## config.mk

```make
export PLATFORM = ihp-sg13g2
export DESIGN_NAME = axi_read_master_flat
export DESIGN_NICKNAME = d
export VERILOG_FILES = /design/src/rtl/axi_pkg.sv /design/src/rtl/axi_read_master_if.sv /design/src/rtl/axi_read_master.sv /design/src/flat_wrapper.sv
export SDC_FILE = /design/constraint.sdc
export NUM_CORES = 1
export LEC_CHECK = 0
export ABC_AREA = 0
export ABC_CLOCK_PERIOD_IN_PS = 1400
export BUFFER_PORTS_ARGS = -buffer_cell sg13g2_buf_2
export CAP_MARGIN = 20
export CORE_MARGIN = 25
export CORE_UTILIZATION = 44
export CTS_CLUSTER_DIAMETER = 150
export DETAILED_ROUTE_END_ITERATION = 10
export GPL_ROUTABILITY_DRIVEN = 0
export PLACE_DENSITY = 0.9
export SETUP_SLACK_MARGIN = 0.15
export SYNTH_ARGS = -nofsm -noshare
export SYNTH_HDL_FRONTEND = slang
export SYNTH_SLANG_ARGS = --single-unit
```

## constraint.sdc

```tcl
create_clock -name aclk -period 1.4 [get_ports aclk]
set_input_delay 0.07 -clock aclk [delete_from_list [all_inputs] [get_ports aclk]]
set_output_delay 0.07 -clock aclk [all_outputs]
set_load 0.03 [all_outputs]
```

## src/rtl/axi_pkg.sv

```systemverilog
// axi_pkg: shared AXI encodings, read-master state type and size helper
package axi_pkg;
  localparam logic [1:0] AXI_BURST_FIXED = 2'b00;
  localparam logic [1:0] AXI_BURST_INCR = 2'b01;
  localparam logic [1:0] AXI_BURST_WRAP = 2'b10;
  localparam logic [1:0] AXI_RESP_OKAY = 2'b00;
  localparam logic [1:0] AXI_RESP_EXOKAY = 2'b01;
  localparam logic [1:0] AXI_RESP_SLVERR = 2'b10;
  localparam logic [1:0] AXI_RESP_DECERR = 2'b11;
  typedef enum logic [1:0] {IDLE, ADDR, DATA, RESP} rd_state_t;
  function automatic logic [2:0] axi_size(input int dw);
    return 3'($clog2(dw / 8));
  endfunction
endpackage

```

## src/rtl/axi_read_master_if.sv

```systemverilog
// axi_read_master_if: AXI4 AR/R channel bundle with master/slave views
interface axi_read_master_if #(
  parameter int ADDRESS_WIDTH = 8,
  parameter int DATA_WIDTH = 32
);
  logic [ADDRESS_WIDTH-1:0] araddr;
  logic [7:0] arlen;
  logic [2:0] arsize;
  logic [1:0] arburst;
  logic arvalid;
  logic arready;
  logic [DATA_WIDTH-1:0] rdata;
  logic [1:0] rresp;
  logic rlast;
  logic rvalid;
  logic rready;
  modport master(output araddr, arlen, arsize, arburst, arvalid, rready,
                 input arready, rdata, rresp, rlast, rvalid);
  modport slave(input araddr, arlen, arsize, arburst, arvalid, rready,
                output arready, rdata, rresp, rlast, rvalid);
endinterface

```

## src/rtl/axi_read_master.sv

```systemverilog
// axi_read_master: single-outstanding INCR burst reader streaming R beats to a valid/ready port
module axi_read_master
  import axi_pkg::*;
#(
  parameter int ADDRESS_WIDTH = 8,
  parameter int DATA_WIDTH = 32
) (
  input  logic                     aclk,
  input  logic                     areset,
  input  logic                     cmd_valid,
  output logic                     cmd_ready,
  input  logic [ADDRESS_WIDTH-1:0] cmd_addr,
  input  logic [7:0]               cmd_len,
  axi_read_master_if.master        axi,
  output logic [DATA_WIDTH-1:0]    out_data,
  output logic                     out_last,
  output logic                     out_valid,
  input  logic                     out_ready,
  output logic                     done,
  output logic [1:0]               done_err,
  output logic                     busy
);
  localparam logic [2:0] SIZE = axi_size(DATA_WIDTH);
  localparam logic [ADDRESS_WIDTH-1:0] ADDR_MASK = {ADDRESS_WIDTH{1'b1}} << SIZE;
  rd_state_t state;
  logic [8:0] beat_cnt;
  logic [1:0] err;
  logic [1:0] err_nxt;
  logic last_beat;
  logic beat;
  assign last_beat = beat_cnt == {1'b0, axi.arlen};
  assign beat = axi.rvalid && axi.rready;
  assign cmd_ready = state == IDLE;
  assign busy = state != IDLE;
  assign axi.arsize = SIZE;
  assign axi.arburst = AXI_BURST_INCR;
  assign axi.rready = state == DATA && out_ready;
  assign out_valid = state == DATA && axi.rvalid;
  assign out_data = axi.rdata;
  assign out_last = state == DATA && last_beat;
  // completion follows the expected count; rlast only feeds the mismatch flag
  assign err_nxt = err | {axi.rlast != last_beat,
                          axi.rresp == AXI_RESP_SLVERR || axi.rresp == AXI_RESP_DECERR};
  always_ff @(posedge aclk or posedge areset)
    if (areset) begin
      state <= IDLE;
      axi.arvalid <= 1'b0;
      axi.araddr <= '0;
      axi.arlen <= '0;
      beat_cnt <= '0;
      err <= '0;
      done <= 1'b0;
      done_err <= '0;
    end else begin
      done <= 1'b0;
      done_err <= '0;
      case (state)
        IDLE: if (cmd_valid) begin
          axi.araddr <= cmd_addr & ADDR_MASK;
          axi.arlen <= cmd_len;
          err <= '0;
          beat_cnt <= '0;
          axi.arvalid <= 1'b1;
          state <= ADDR;
        end
        ADDR: if (axi.arready) begin
          axi.arvalid <= 1'b0;
          state <= DATA;
        end
        DATA: if (beat) begin
          beat_cnt <= beat_cnt + 9'd1;
          err <= err_nxt;
          if (last_beat) begin
            state <= RESP;
            done <= 1'b1;
            done_err <= err_nxt;
          end
        end
        default: state <= IDLE;
      endcase
    end
endmodule

```

## src/flat_wrapper.sv

```systemverilog
// flat-port wrapper written by rule: the top's interface ports become plain ports
module axi_read_master_flat import axi_pkg::*;
#(
  parameter int ADDRESS_WIDTH = 8,
  parameter int DATA_WIDTH = 32
)
  (aclk, areset, cmd_valid, cmd_ready, cmd_addr, cmd_len, out_data, out_last, out_valid, out_ready, done, done_err, busy, axi_araddr, axi_arlen, axi_arsize, axi_arburst, axi_arvalid, axi_rready, axi_arready, axi_rdata, axi_rresp, axi_rlast, axi_rvalid);
  axi_read_master_if #(.ADDRESS_WIDTH(ADDRESS_WIDTH), .DATA_WIDTH(DATA_WIDTH)) axi_i ();
  input  logic aclk;
  input  logic areset;
  input  logic cmd_valid;
  output logic cmd_ready;
  input  logic [ADDRESS_WIDTH-1:0] cmd_addr;
  input  logic [7:0] cmd_len;
  output logic [DATA_WIDTH-1:0] out_data;
  output logic out_last;
  output logic out_valid;
  input  logic out_ready;
  output logic done;
  output logic [1:0] done_err;
  output logic busy;
  output wire logic [$bits(axi_i.araddr)-1:0] axi_araddr;
  output wire logic [$bits(axi_i.arlen)-1:0] axi_arlen;
  output wire logic [$bits(axi_i.arsize)-1:0] axi_arsize;
  output wire logic [$bits(axi_i.arburst)-1:0] axi_arburst;
  output wire logic [$bits(axi_i.arvalid)-1:0] axi_arvalid;
  output wire logic [$bits(axi_i.rready)-1:0] axi_rready;
  input wire logic [$bits(axi_i.arready)-1:0] axi_arready;
  input wire logic [$bits(axi_i.rdata)-1:0] axi_rdata;
  input wire logic [$bits(axi_i.rresp)-1:0] axi_rresp;
  input wire logic [$bits(axi_i.rlast)-1:0] axi_rlast;
  input wire logic [$bits(axi_i.rvalid)-1:0] axi_rvalid;
  assign axi_araddr = axi_i.araddr;
  assign axi_arlen = axi_i.arlen;
  assign axi_arsize = axi_i.arsize;
  assign axi_arburst = axi_i.arburst;
  assign axi_arvalid = axi_i.arvalid;
  assign axi_rready = axi_i.rready;
  assign axi_i.arready = axi_arready;
  assign axi_i.rdata = axi_rdata;
  assign axi_i.rresp = axi_rresp;
  assign axi_i.rlast = axi_rlast;
  assign axi_i.rvalid = axi_rvalid;
  axi_read_master #(.ADDRESS_WIDTH(ADDRESS_WIDTH), .DATA_WIDTH(DATA_WIDTH)) u_core (.aclk(aclk), .areset(areset), .cmd_valid(cmd_valid), .cmd_ready(cmd_ready), .cmd_addr(cmd_addr), .cmd_len(cmd_len), .axi(axi_i), .out_data(out_data), .out_last(out_last), .out_valid(out_valid), .out_ready(out_ready), .done(done), .done_err(done_err), .busy(busy));
endmodule
```

==> results of run 1 <==
==> per-stage QoR <==
step / total power (W) / instances / worst slack, ns
after floorplan: 0.00249 / 172 / 0.251
after global placement: 0.00273 / 182 / 0.264
after detailed placement: 0.00277 / 182 / 0.247
after CTS: 0.00320 / 194 / 0.164
after global routing: 0.00336 / 196 / 0.0909
final: 0.00320 / 196 / 0.193
==> placed cells by master, fill, tap and decap left out, drive strengths merged, types with 3 or more instances in the layout <==
cell     n
xor2    12
a21oi    5
nand4    4
nand3    5
dfrbpq  31
inv      8
o21ai    5
xnor2    3
tielo    5
nor3     4
mux2    14
buf     64
nor2    11
nand2    5
and2     6
==> flip-flops by register name (all words and copies together) (netlist names) <==
signal              cells
u_core.done_err         2
u_core.done             1
u_core.axi.arvalid      1
u_core.state            2
u_core.err              2
u_core.beat_cnt         9
u_core.axi.araddr       6
u_core.axi.arlen        8
==> routing by layer <==
| metal | GRT usage, % | routed length, µm | up-vias |
|---|---|---|---|
| Metal1 | - | - | 586 |
| Metal2 | 11.7 | 3140 | 438 |
| Metal3 | 6.86 | 2280 | 19 |
| Metal4 | 0.133 | 57 | 0 |
| Metal5 | 0 | 0 | - |
==> power groups by stage <==
stage	combinational [W]	clock, W	sequential, W
after floorplan	0.000552	0	0.00193
after detailed placement	0.000988	0	0.00178
after global placement	0.000969	0	0.00176
final	0.00101	0.000426	0.00176
after CTS	0.00100	0.000437	0.00177
after global routing	0.00109	0.000470	0.00180
==> Yosys cell counts (all sizes together) (2+ instances only) <==
cell | number | area share (%)
a21oi | 5 | 1.9
xor2 | 12 | 6.0
dfrbpq | 31 | 52
o21ai | 5 | 1.6
mux2 | 14 | 8.8
inv | 7 | 1.3
nand2 | 5 | 1.3
nand4 | 4 | 1.5
buf | 42 | 11
and2 | 6 | 1.9
nand3 | 5 | 1.6
nand2b | 2 | 0.63
nor2 | 11 | 2.9
nor2b | 2 | 0.63
xnor2 | 3 | 1.5
nor3 | 4 | 1.3
==> worst paths after layout <==
path                                               endpoint  slack, ns  cells past startpoint
min in group asynchronous    u_core.beat_cnt[0]$_DFFE_PP0P_       0.17                      2
min reg2reg                       u_core.err[0]$_DFFE_PP0P_       0.29                      2
min                        u_core.axi.araddr[3]$_DFFE_PP0P_       0.04                      2
max                                                out_last       0.19                      5
max reg2reg                 u_core.axi.arlen[3]$_DFFE_PP0P_       0.25                      4
max in group asynchronous      u_core.done_err[1]$_DFF_PP0_       0.83                      4
==> timing repair <==
action | CTS | global route
gates resized for setup | 0 | 5
pin swaps | 2 | 3
hold endpoints to repair | 1 | 0
endpoints found under the setup margin | 1 | 1
hold buffers | 1 | 0
setup buffers | 1 | 2
==> cell type report <==
class                   instances  share of cell area (%)
inverters                       7                    1.17
repair buffers                 56                    15.2
flip-flops and latches         31                    46.7
clock buffers                   9                    4.00
multi-input cells              85                    31.1
tie cells                       7                    1.56
clock inverters                 1                   0.167
==> cell families (layout without fill, tap and decap cells) <==
kind of cell    count (synthesis)  count (layout)  share of synthesized area, %
buf+inv                        49              73                          12.2
simple gates                   45              45                          14.6
flops                          31              31                          52.4
xor+xnor                       15              15                          7.52
mux                            14              14                          8.77
compound gates                 11              11                          3.95
other cells                     2               7                         0.501
==> flow_summary.yaml, run 1 <==
floorplanning:
  start_util_pct: 45.2
  placementRows: 21
  dieArea_mm2: 0.0172
  die_y_um: 131
  die_w_um: 131
  num_io_pins: 119
  core_mm2: 0.00640
  tapCellCount: 0
cells_and_area:
  fillers: 367
  diodes: 0
  drive_gt1_share_pct: 33.2
  area_growth_pct: 12.7
  fin_util_pct: 51.0
  seq_area_mm2: 0.00153
  multi_input_area_mm2: 0.00102
  layout.nets: 254
  fin_area_mm2: 0.00326
worst_setup_path:
  r2r-start: "u_core.state[0]$_DFFE_PP0P_"
  path_cells: "xor2_1, nor4_2, nand4_1, nor3_1, buf_2"
  critPathLaunchType: "flip-flop"
  cp_top_family: "simple AND/OR/NAND/NOR gates"
  cp.arrival_ns: 1.14
  worst-path-buf-inv: 1
  required_ns: 1.33
  max_stage_delay_ns: 0.19
  slowest_stage: "dfrbpq_2"
  startpoint: "u_core.axi.arlen[7]$_DFFE_PP0P_"
  end_kind: "output pin"
  cp_max_fo: 3
  crit_type: "flip-flop to output pin"
timing:
  max_freq_mhz: 829
  skew_ns: 0.00500
  fin_crit_ns: 1.21
  final.period_utilization_pct: 86.2
  drv_slew: 0
  drv_fanout: 0
  max-slew-margin-rel_pct: 92.0
  max_slew.worst_pin.slew_ns: 0.201
  setup_tns_ns: 0
  hold_violations: 0
  rsz0062_at_grt: "yes"
  timing.hold.ws_ns: 0.0405
  setup_violations: 0
global_routing:
  antenna_found_initial: 0
  grt_pass1_vias: 1141
  grtUsageTotal_pct: 4.53
  grt_max_degree: 9
  grt_pass1_wl_um: 8240
  gr-total-overflow: 0
drt:
  drc: 0
  finalWirelength_um: 5480
  postRouteAntennaNets: 0
  vias_per_cell: 5.32
  routedWlPerCell_um: 27.9
  via_count: 1043
  first_iter_violations: 45
  dr.pass1.iters: 4
clock_tree:
  h-tree-depth: 3
  cts.sinks: 31
  clkTransAtPathRegs_ns: 0.03
  clk_latency_ns: 0.22
  cts_tree: "done"
  cts_max_path_buffers: 2
  cts_buffers: 9
  cts_root_buffer: "buf_4"
yosys:
  syn-cell-area_mm2: 0.00290
  synth_ff_type: "dfrbpq_1"
  syn_avg_cell_area_um2: 17.3
  ys_warn_count: 1
  ys_seq_area_share_pct: 52.4
  syn_inst: 167
  synth.distinct_cells: 29
  ys_ff_latch: 31
power_and_ir_drop:
  p_comb_share_pct: 31.5
  switching_power_w: 0.000913
  clkPwrFrac_pct: 13.3
  seqPwrFrac_pct: 55.1
  p_int_w: 0.00228
  p_leak_nw: 214
  powerDensity_mw_per_mm2: 979
  p_sw_share_pct: 28.6
  vdd_ir_drop_max_v: 0.00482
placed_design:
  hpwl_um: 4500
  io_buffers: 44
  post_dp_cell_area_mm2: 0.00308
status:
  outcome: "finished clean"
min_path:
  min_from: "cmd_addr[3]"
  hold_path.class: "input pin to flip-flop"
run:
  drv_cap: 0
No activity file was read; power rests on OpenSTA's default activity.
==> run 2, diff against run 1 <==
--- a/config.mk
+++ b/config.mk
@@ -5,7 +5,7 @@
 export SDC_FILE = /design/constraint.sdc
 export NUM_CORES = 1
 export LEC_CHECK = 0
-export ABC_AREA = 0
+export ABC_AREA = 1
 export ABC_CLOCK_PERIOD_IN_PS = 1400
 export BUFFER_PORTS_ARGS = -buffer_cell sg13g2_buf_2
 export CAP_MARGIN = 20
==> flow_summary.yaml, run 2 <==
status:
  outcome: "finished clean"
power_and_ir_drop:
  vdd_ir_drop_max_v: 0.0106
  p_int_w: 0.00232
  p_comb_share_pct: 33.6
  powerDensity_mw_per_mm2: 989
  p_sw_share_pct: 29.8
  clkPwrFrac_pct: 13.2
  seqPwrFrac_pct: 53.3
  switching_power_w: 0.000987
  p_leak_nw: 211
drt:
  via_count: 1160
  finalWirelength_um: 5420
  postRouteAntennaNets: 0
  vias_per_cell: 5.20
  routedWlPerCell_um: 24.3
  dr.pass1.iters: 4
  drc: 0
  first_iter_violations: 34
yosys:
  synth.most_common_cell: "buf_1"
  syn_avg_cell_area_um2: 15.3
  yosys.area.top_type: "dfrbpq_1"
  synthTopCellsByCount: "buf_1, dfrbpq_1, inv_1"
  synth_ff_type: "dfrbpq_1"
  ys_warn_count: 1
  ys_ff_latch: 31
  synthDominantCellAreaShare_pct: 51.6
  synth.area.top_cells: "dfrbpq_1, buf_1, mux2_1"
  ys_seq_area_share_pct: 51.6
  syn_inst: 192
  syn-cell-area_mm2: 0.00294
  synth.distinct_cells: 23
worst_setup_path:
  reg2reg_depth: 10
  critPathLaunchType: "flip-flop"
  slowest_stage: "dfrbpq_1"
  crit_type: "flip-flop to output pin"
  max_stage_delay_ns: 0.21
  startpoint: "u_core.beat_cnt[0]$_DFFE_PP0P_"
  cp.arrival_ns: 1.10
  required_ns: 1.33
  cp_top_family: "simple AND/OR/NAND/NOR gates"
  r2r_setup_slack_ns: 0.33
  worst-path-buf-inv: 2
  end_kind: "output pin"
  cp_max_fo: 5
  r2r-start: "u_core.state[1]$_DFFE_PP0P_"
  path_cells: "inv_1, nand2_1, nand2_1, nor2_1, nor2b_2, nand2_2, nor2_1, buf_2"
  reg2reg_to: "u_core.beat_cnt[7]$_DFFE_PP0P_"
min_path:
  min_path_cells: 2
  whs_endpoint: "u_core.axi.araddr[2]$_DFFE_PP0P_"
  hold_path.class: "input pin to flip-flop"
  min_from: "cmd_addr[2]"
timing:
  rsz0062_at_grt: "yes"
  max_freq_mhz: 852
  hold_violations: 0
  skew_ns: 0.00737
  final.period_utilization_pct: 83.8
  setup_violations: 0
  fin_crit_ns: 1.17
  worst_slack_ns: 0.226
  max_slew.worst_pin.slew_ns: 0.219
  drv_slew: 0
  setup_tns_ns: 0
  max-slew-margin-rel_pct: 91.3
  drv_fanout: 0
cells_and_area:
  layout.nets: 281
  largest_reg_flops: 9
  diodes: 0
  area_growth_pct: 13.8
  fin_util_pct: 52.0
  final_cell_mix: "buf_2, dfrbpq_1, inv_1, nor2_1, nand2_1"
  final_common_cell: "buf_2"
  largest_registers: "u_core.beat_cnt x9, u_core.axi.arlen x8, u_core.axi.araddr x6"
  fin_area_mm2: 0.00335
  largest-register: "u_core.beat_cnt"
  drive_gt1_share_pct: 30.9
clock_tree:
  clkTransAtPathRegs_ns: 0.04
  clk_latency_ns: 0.22
  cts_tree: "done"
  h-tree-depth: 3
  cts.sinks: 31
  cts_root_buffer: "buf_4"
  cts_max_path_buffers: 2
  cts_buffers: 9
floorplanning:
  dieArea_mm2: 0.0174
  die_w_um: 132
  core_mm2: 0.00644
  placementRows: 21
  die_y_um: 132
  num_io_pins: 119
  tapCellCount: 0
  start_util_pct: 45.7
placed_design:
  place_ws_ns: 0.253
  post_dp_cell_area_mm2: 0.00314
  hpwl_um: 4470
  io_buffers: 44
global_routing:
  gr-total-overflow: 0
  grt_max_degree: 9
  grtUsageTotal_pct: 4.39
  grt_pass1_wl_um: 8080
  antenna_found_initial: 0
  grt_pass1_vias: 1231
run:
  drv_cap: 0
==> run 2: layer usage <==
metal   vias to the layer above  GRT usage, %  routed length (µm)
Metal2                      499          9.39                2650
Metal5                        -             0                   0
Metal3                       16          8.15                2690
Metal4                        0         0.132                  82
Metal1                      645             -                   -
==> run 2: final cells by class <==
class	instances	area, µm²
sequential	31	1520
fill	378	3090
tie	7	50.8
multi-input combinational	93	967
timing repair buffer	57	524
clock inverter	1	5.44
clock buffer	9	131
inverter	25	151
==> run 2: kinds of logic (layout without fill, tap and decap cells) <==
logic type / after synthesis / in the layout / share of synthesized area [%]
AO/OA/AOI/OAI: 13 / 13 / 4.38
XOR/XNOR: 4 / 4 / 1.97
buffers and inverters: 66 / 92 / 15.4
flip-flops: 31 / 31 / 51.6
multiplexers: 13 / 13 / 8.02
other: 2 / 7 / 0.494
AND/OR/NAND/NOR: 63 / 63 / 18.1
==> run 2: worst max path at each step <==
stage | cells after the start | endpoint | slack (ns)
4_1_cts | 8 | out_last | 0.15
6_report | 8 | out_last | 0.23
5_1_grt | 8 | out_last | 0.1
3_3_place_gp | 7 | u_core.beat_cnt[8]$_DFFE_PP0P_ | 0.31
2_1_floorplan | 5 | u_core.axi.arlen[2]$_DFFE_PP0P_ | 0.26
3_5_place_dp | 9 | u_core.beat_cnt[7]$_DFFE_PP0P_ | 0.25
==> run 2: repair_timing <==
item                                   in CTS  in global routing
endpoints found under the hold margin       1                  1
hold buffers                                1                  1
setup buffers                               0                  3
setup endpoints to repair                   0                  5
resized for setup                           0                  2
==> run 2: worst register-to-register path, stage delays in order, from the launching register on <==
cell,delay [ns]
dfrbpq_1,0.21
inv_2,0.04
nor2_1,0.06
o21ai_1,0.07
nand3_1,0.12
buf_4,0.11
inv_2,0.06
nand2_2,0.08
inv_1,0.06
nor2_1,0.04
nor3_1,0.09
==> run 2: power by group through the flow <==
stage               Sequential (W)  Clock (W)  Combinational, W
floorplan                  0.00194          0          0.000603
global placement           0.00177          0           0.00105
detailed placement         0.00178          0           0.00107
CTS                        0.00177   0.000447           0.00107
global route               0.00180   0.000490           0.00120
finish                     0.00176   0.000436           0.00111
==> run 2: per-stage QoR <==
step,instances,hold WS [ns],power (W)
4_1_cts,219,0.00130,0.00329
5_1_grt,223,0.0175,0.00349
6_report,223,0.0362,0.00331
3_3_place_gp,208,0.140,0.00282
2_1_floorplan,197,0.151,0.00254
3_5_place_dp,208,0.140,0.00285
==> run 3, diff against run 2 <==
--- a/config.mk
+++ b/config.mk
@@ -5,8 +5,8 @@
 export SDC_FILE = /design/constraint.sdc
 export NUM_CORES = 1
 export LEC_CHECK = 0
-export ABC_AREA = 1
-export ABC_CLOCK_PERIOD_IN_PS = 1400
+export ABC_AREA = 0
+export ABC_CLOCK_PERIOD_IN_PS = 1200
 export BUFFER_PORTS_ARGS = -buffer_cell sg13g2_buf_2
 export CAP_MARGIN = 20
 export CORE_MARGIN = 25
==> constraint.sdc (replaced) <==
create_clock -name aclk -period 1.2 [get_ports aclk]
set_input_delay 0.06 -clock aclk [delete_from_list [all_inputs] [get_ports aclk]]
set_output_delay 0.06 -clock aclk [all_outputs]
set_load 0.03 [all_outputs]
==> flow_summary.yaml, run 3 (synthesis gave the netlist of run 1 again) <==
global_routing:
  gr-total-overflow: 0
  grtUsageTotal_pct: 4.94
  grt_max_degree: 9
  antenna_found_initial: 0
  grt_pass1_wl_um: 8930
  grt_pass1_vias: 1227
drt:
  first_iter_violations: 44
  finalWirelength_um: 6180
  vias_per_cell: 5.34
  via_count: 1126
  drc: 0
  dr.pass1.iters: 4
  routedWlPerCell_um: 29.3
  postRouteAntennaNets: 0
timing:
  worst_slack_ns: -0.00968
  max-slew-margin-rel_pct: 91.3
  rsz0062_at_grt: "yes"
  final.period_utilization_pct: 101
  max_freq_mhz: 827
  fin_crit_ns: 1.21
  skew_ns: 0.00324
  drv_slew: 0
  setup_violations: 2
  drv_fanout: 0
  max_slew.worst_pin.slew_ns: 0.218
  setup_tns_ns: -0.0167
  hold_violations: 0
power_and_ir_drop:
  powerDensity_mw_per_mm2: 1120
  p_leak_nw: 206
  vdd_ir_drop_max_v: 0.00678
clock_tree:
  cts.sinks: 31
  clkTransAtPathRegs_ns: 0.04
  cts_root_buffer: "buf_4"
  cts_tree: "done"
  h-tree-depth: 3
  clk_latency_ns: 0.22
  cts_buffers: 9
  cts_max_path_buffers: 2
worst_setup_path:
  cp_max_fo: 4
  crit_type: "flip-flop to output pin"
  required_ns: 1.14
  path_cells: "xor2_1, nor3_2, nand4_1, nor3_2, buf_8"
  crit_top_cell: "nor3_2"
  end_kind: "output pin"
  cp.arrival_ns: 1.15
  critPathLaunchType: "flip-flop"
  slowest_stage: "dfrbpq_1"
  max_stage_delay_ns: 0.22
status:
  failed_checks: "setup timing"
  outcome: "complete, but fails checks"
cells_and_area:
  diodes: 0
  largest-register: "u_core.beat_cnt"
  final_common_cell: "buf_2"
  largest_reg_flops: 9
  area_growth_pct: 19.8
  drive_gt1_share_pct: 38.4
  final_cell_mix: "buf_2, dfrbpq_1, buf_1, mux2_1, xor2_1"
  fillers: 349
  layout.nets: 269
  fin_cells: 211
  multi_input_area_mm2: 0.00105
  seq_area_mm2: 0.00153
  largest_registers: "u_core.beat_cnt x9, u_core.axi.arlen x8, u_core.axi.araddr x6"
floorplanning:
  die_y_um: 131
  dieArea_mm2: 0.0172
  core_mm2: 0.00640
  die_w_um: 131
  start_util_pct: 45.2
  tapCellCount: 0
  num_io_pins: 119
  placementRows: 21
placed_design:
  hpwl_um: 4950
  dp.cells: 184
  io_buffers: 44
run:
  drv_cap: 0
min_path:
  hold_path.class: "input pin to flip-flop"
[run 3: changes by cell type in the layout (fill, tap and decap cells not counted), sizes merged, moves of 2 or more]
cell / delta
nand2: -13
nor3: -6
xor2: +12
inv: -18
a221oi: -2
nand4: +4
nor2b: -3
and2: +6
buf: +15
nor2: -9
[run 3: power by group]
| part | internal (W) | total, W | switching, W |
|---|---|---|---|
| Combinational | 0.000620 | 0.00133 | 0.000710 |
| Sequential | 0.00188 | 0.00205 | 0.000168 |
| Clock | 0.000276 | 0.000506 | 0.000230 |
| Total | 0.00278 | 0.00388 | 0.00111 |
[run 3: metal layers]
layer,global-route usage [%],wire length (µm)
Metal4,0.106,31
Metal2,12.0,3480
Metal5,0,0
Metal3,8.10,2670
[run 3: critical path: cells and delay by family (launching register included)]
kind / cells / cell delay, ns
and+or+nand+nor: 3 / 0.45
xor gates and xnor gates: 1 / 0.14
buffers and inverters: 1 / 0.12
DFF: 1 / 0.22
[run 3: cell type report]
class                      instances  share of cell area (%)
clock buffer                       9                    3.77
clock inverter                     1                   0.157
inverter                           7                    1.15
multi-input combinational         85                    30.1
sequential                        31                    44.0
tie                                7                    1.46
timing repair buffer              71                    19.3
[run 3: worst paths after layout]
path                       slack, ns                                to                      startpoint  cells after the start
setup / recovery               -0.01                          out_last  u_core.beat_cnt[6]$_DFFE_PP0P_                      5
hold / removal                  0.03   u_core.axi.arlen[0]$_DFFE_PP0P_                      cmd_len[0]                      2
setup reg to reg               -0.01         u_core.err[1]$_DFFE_PP0P_  u_core.beat_cnt[1]$_DFFE_PP0P_                     11
hold reg to reg                 0.30         u_core.err[0]$_DFFE_PP0P_       u_core.err[0]$_DFFE_PP0P_                      2
max in group asynchronous       0.74  u_core.axi.araddr[6]$_DFFE_PP0P_                          areset                      4
min in group asynchronous       0.16    u_core.beat_cnt[2]$_DFFE_PP0P_                          areset                      2
[run 3: stage by stage]
step | area (µm²) | setup WS [ns] | total power (W) | hold WS [ns] | utilization, %
floorplan | 2940 | 0.122 | 0.00291 | 0.128 | -
global placement | 3110 | 0.115 | 0.00321 | 0.120 | 48.6
detailed placement | 3110 | 0.0407 | 0.00325 | 0.120 | 48.6
CTS | 3380 | -0.0181 | 0.00385 | 0.0145 | 52.9
global route | 3470 | -0.110 | 0.00409 | 0.00795 | 54.2
finish | 3470 | -0.00968 | 0.00388 | 0.0282 | 54.2
[run 3: what timing repair did]
item                                    CTS  global route
gates resized for setup                  10            10
endpoints found under the setup margin   18            19
endpoints found under the hold margin     1             0
setup buffers                            11             5
pin swaps                                 7            13
hold buffers                              1             0
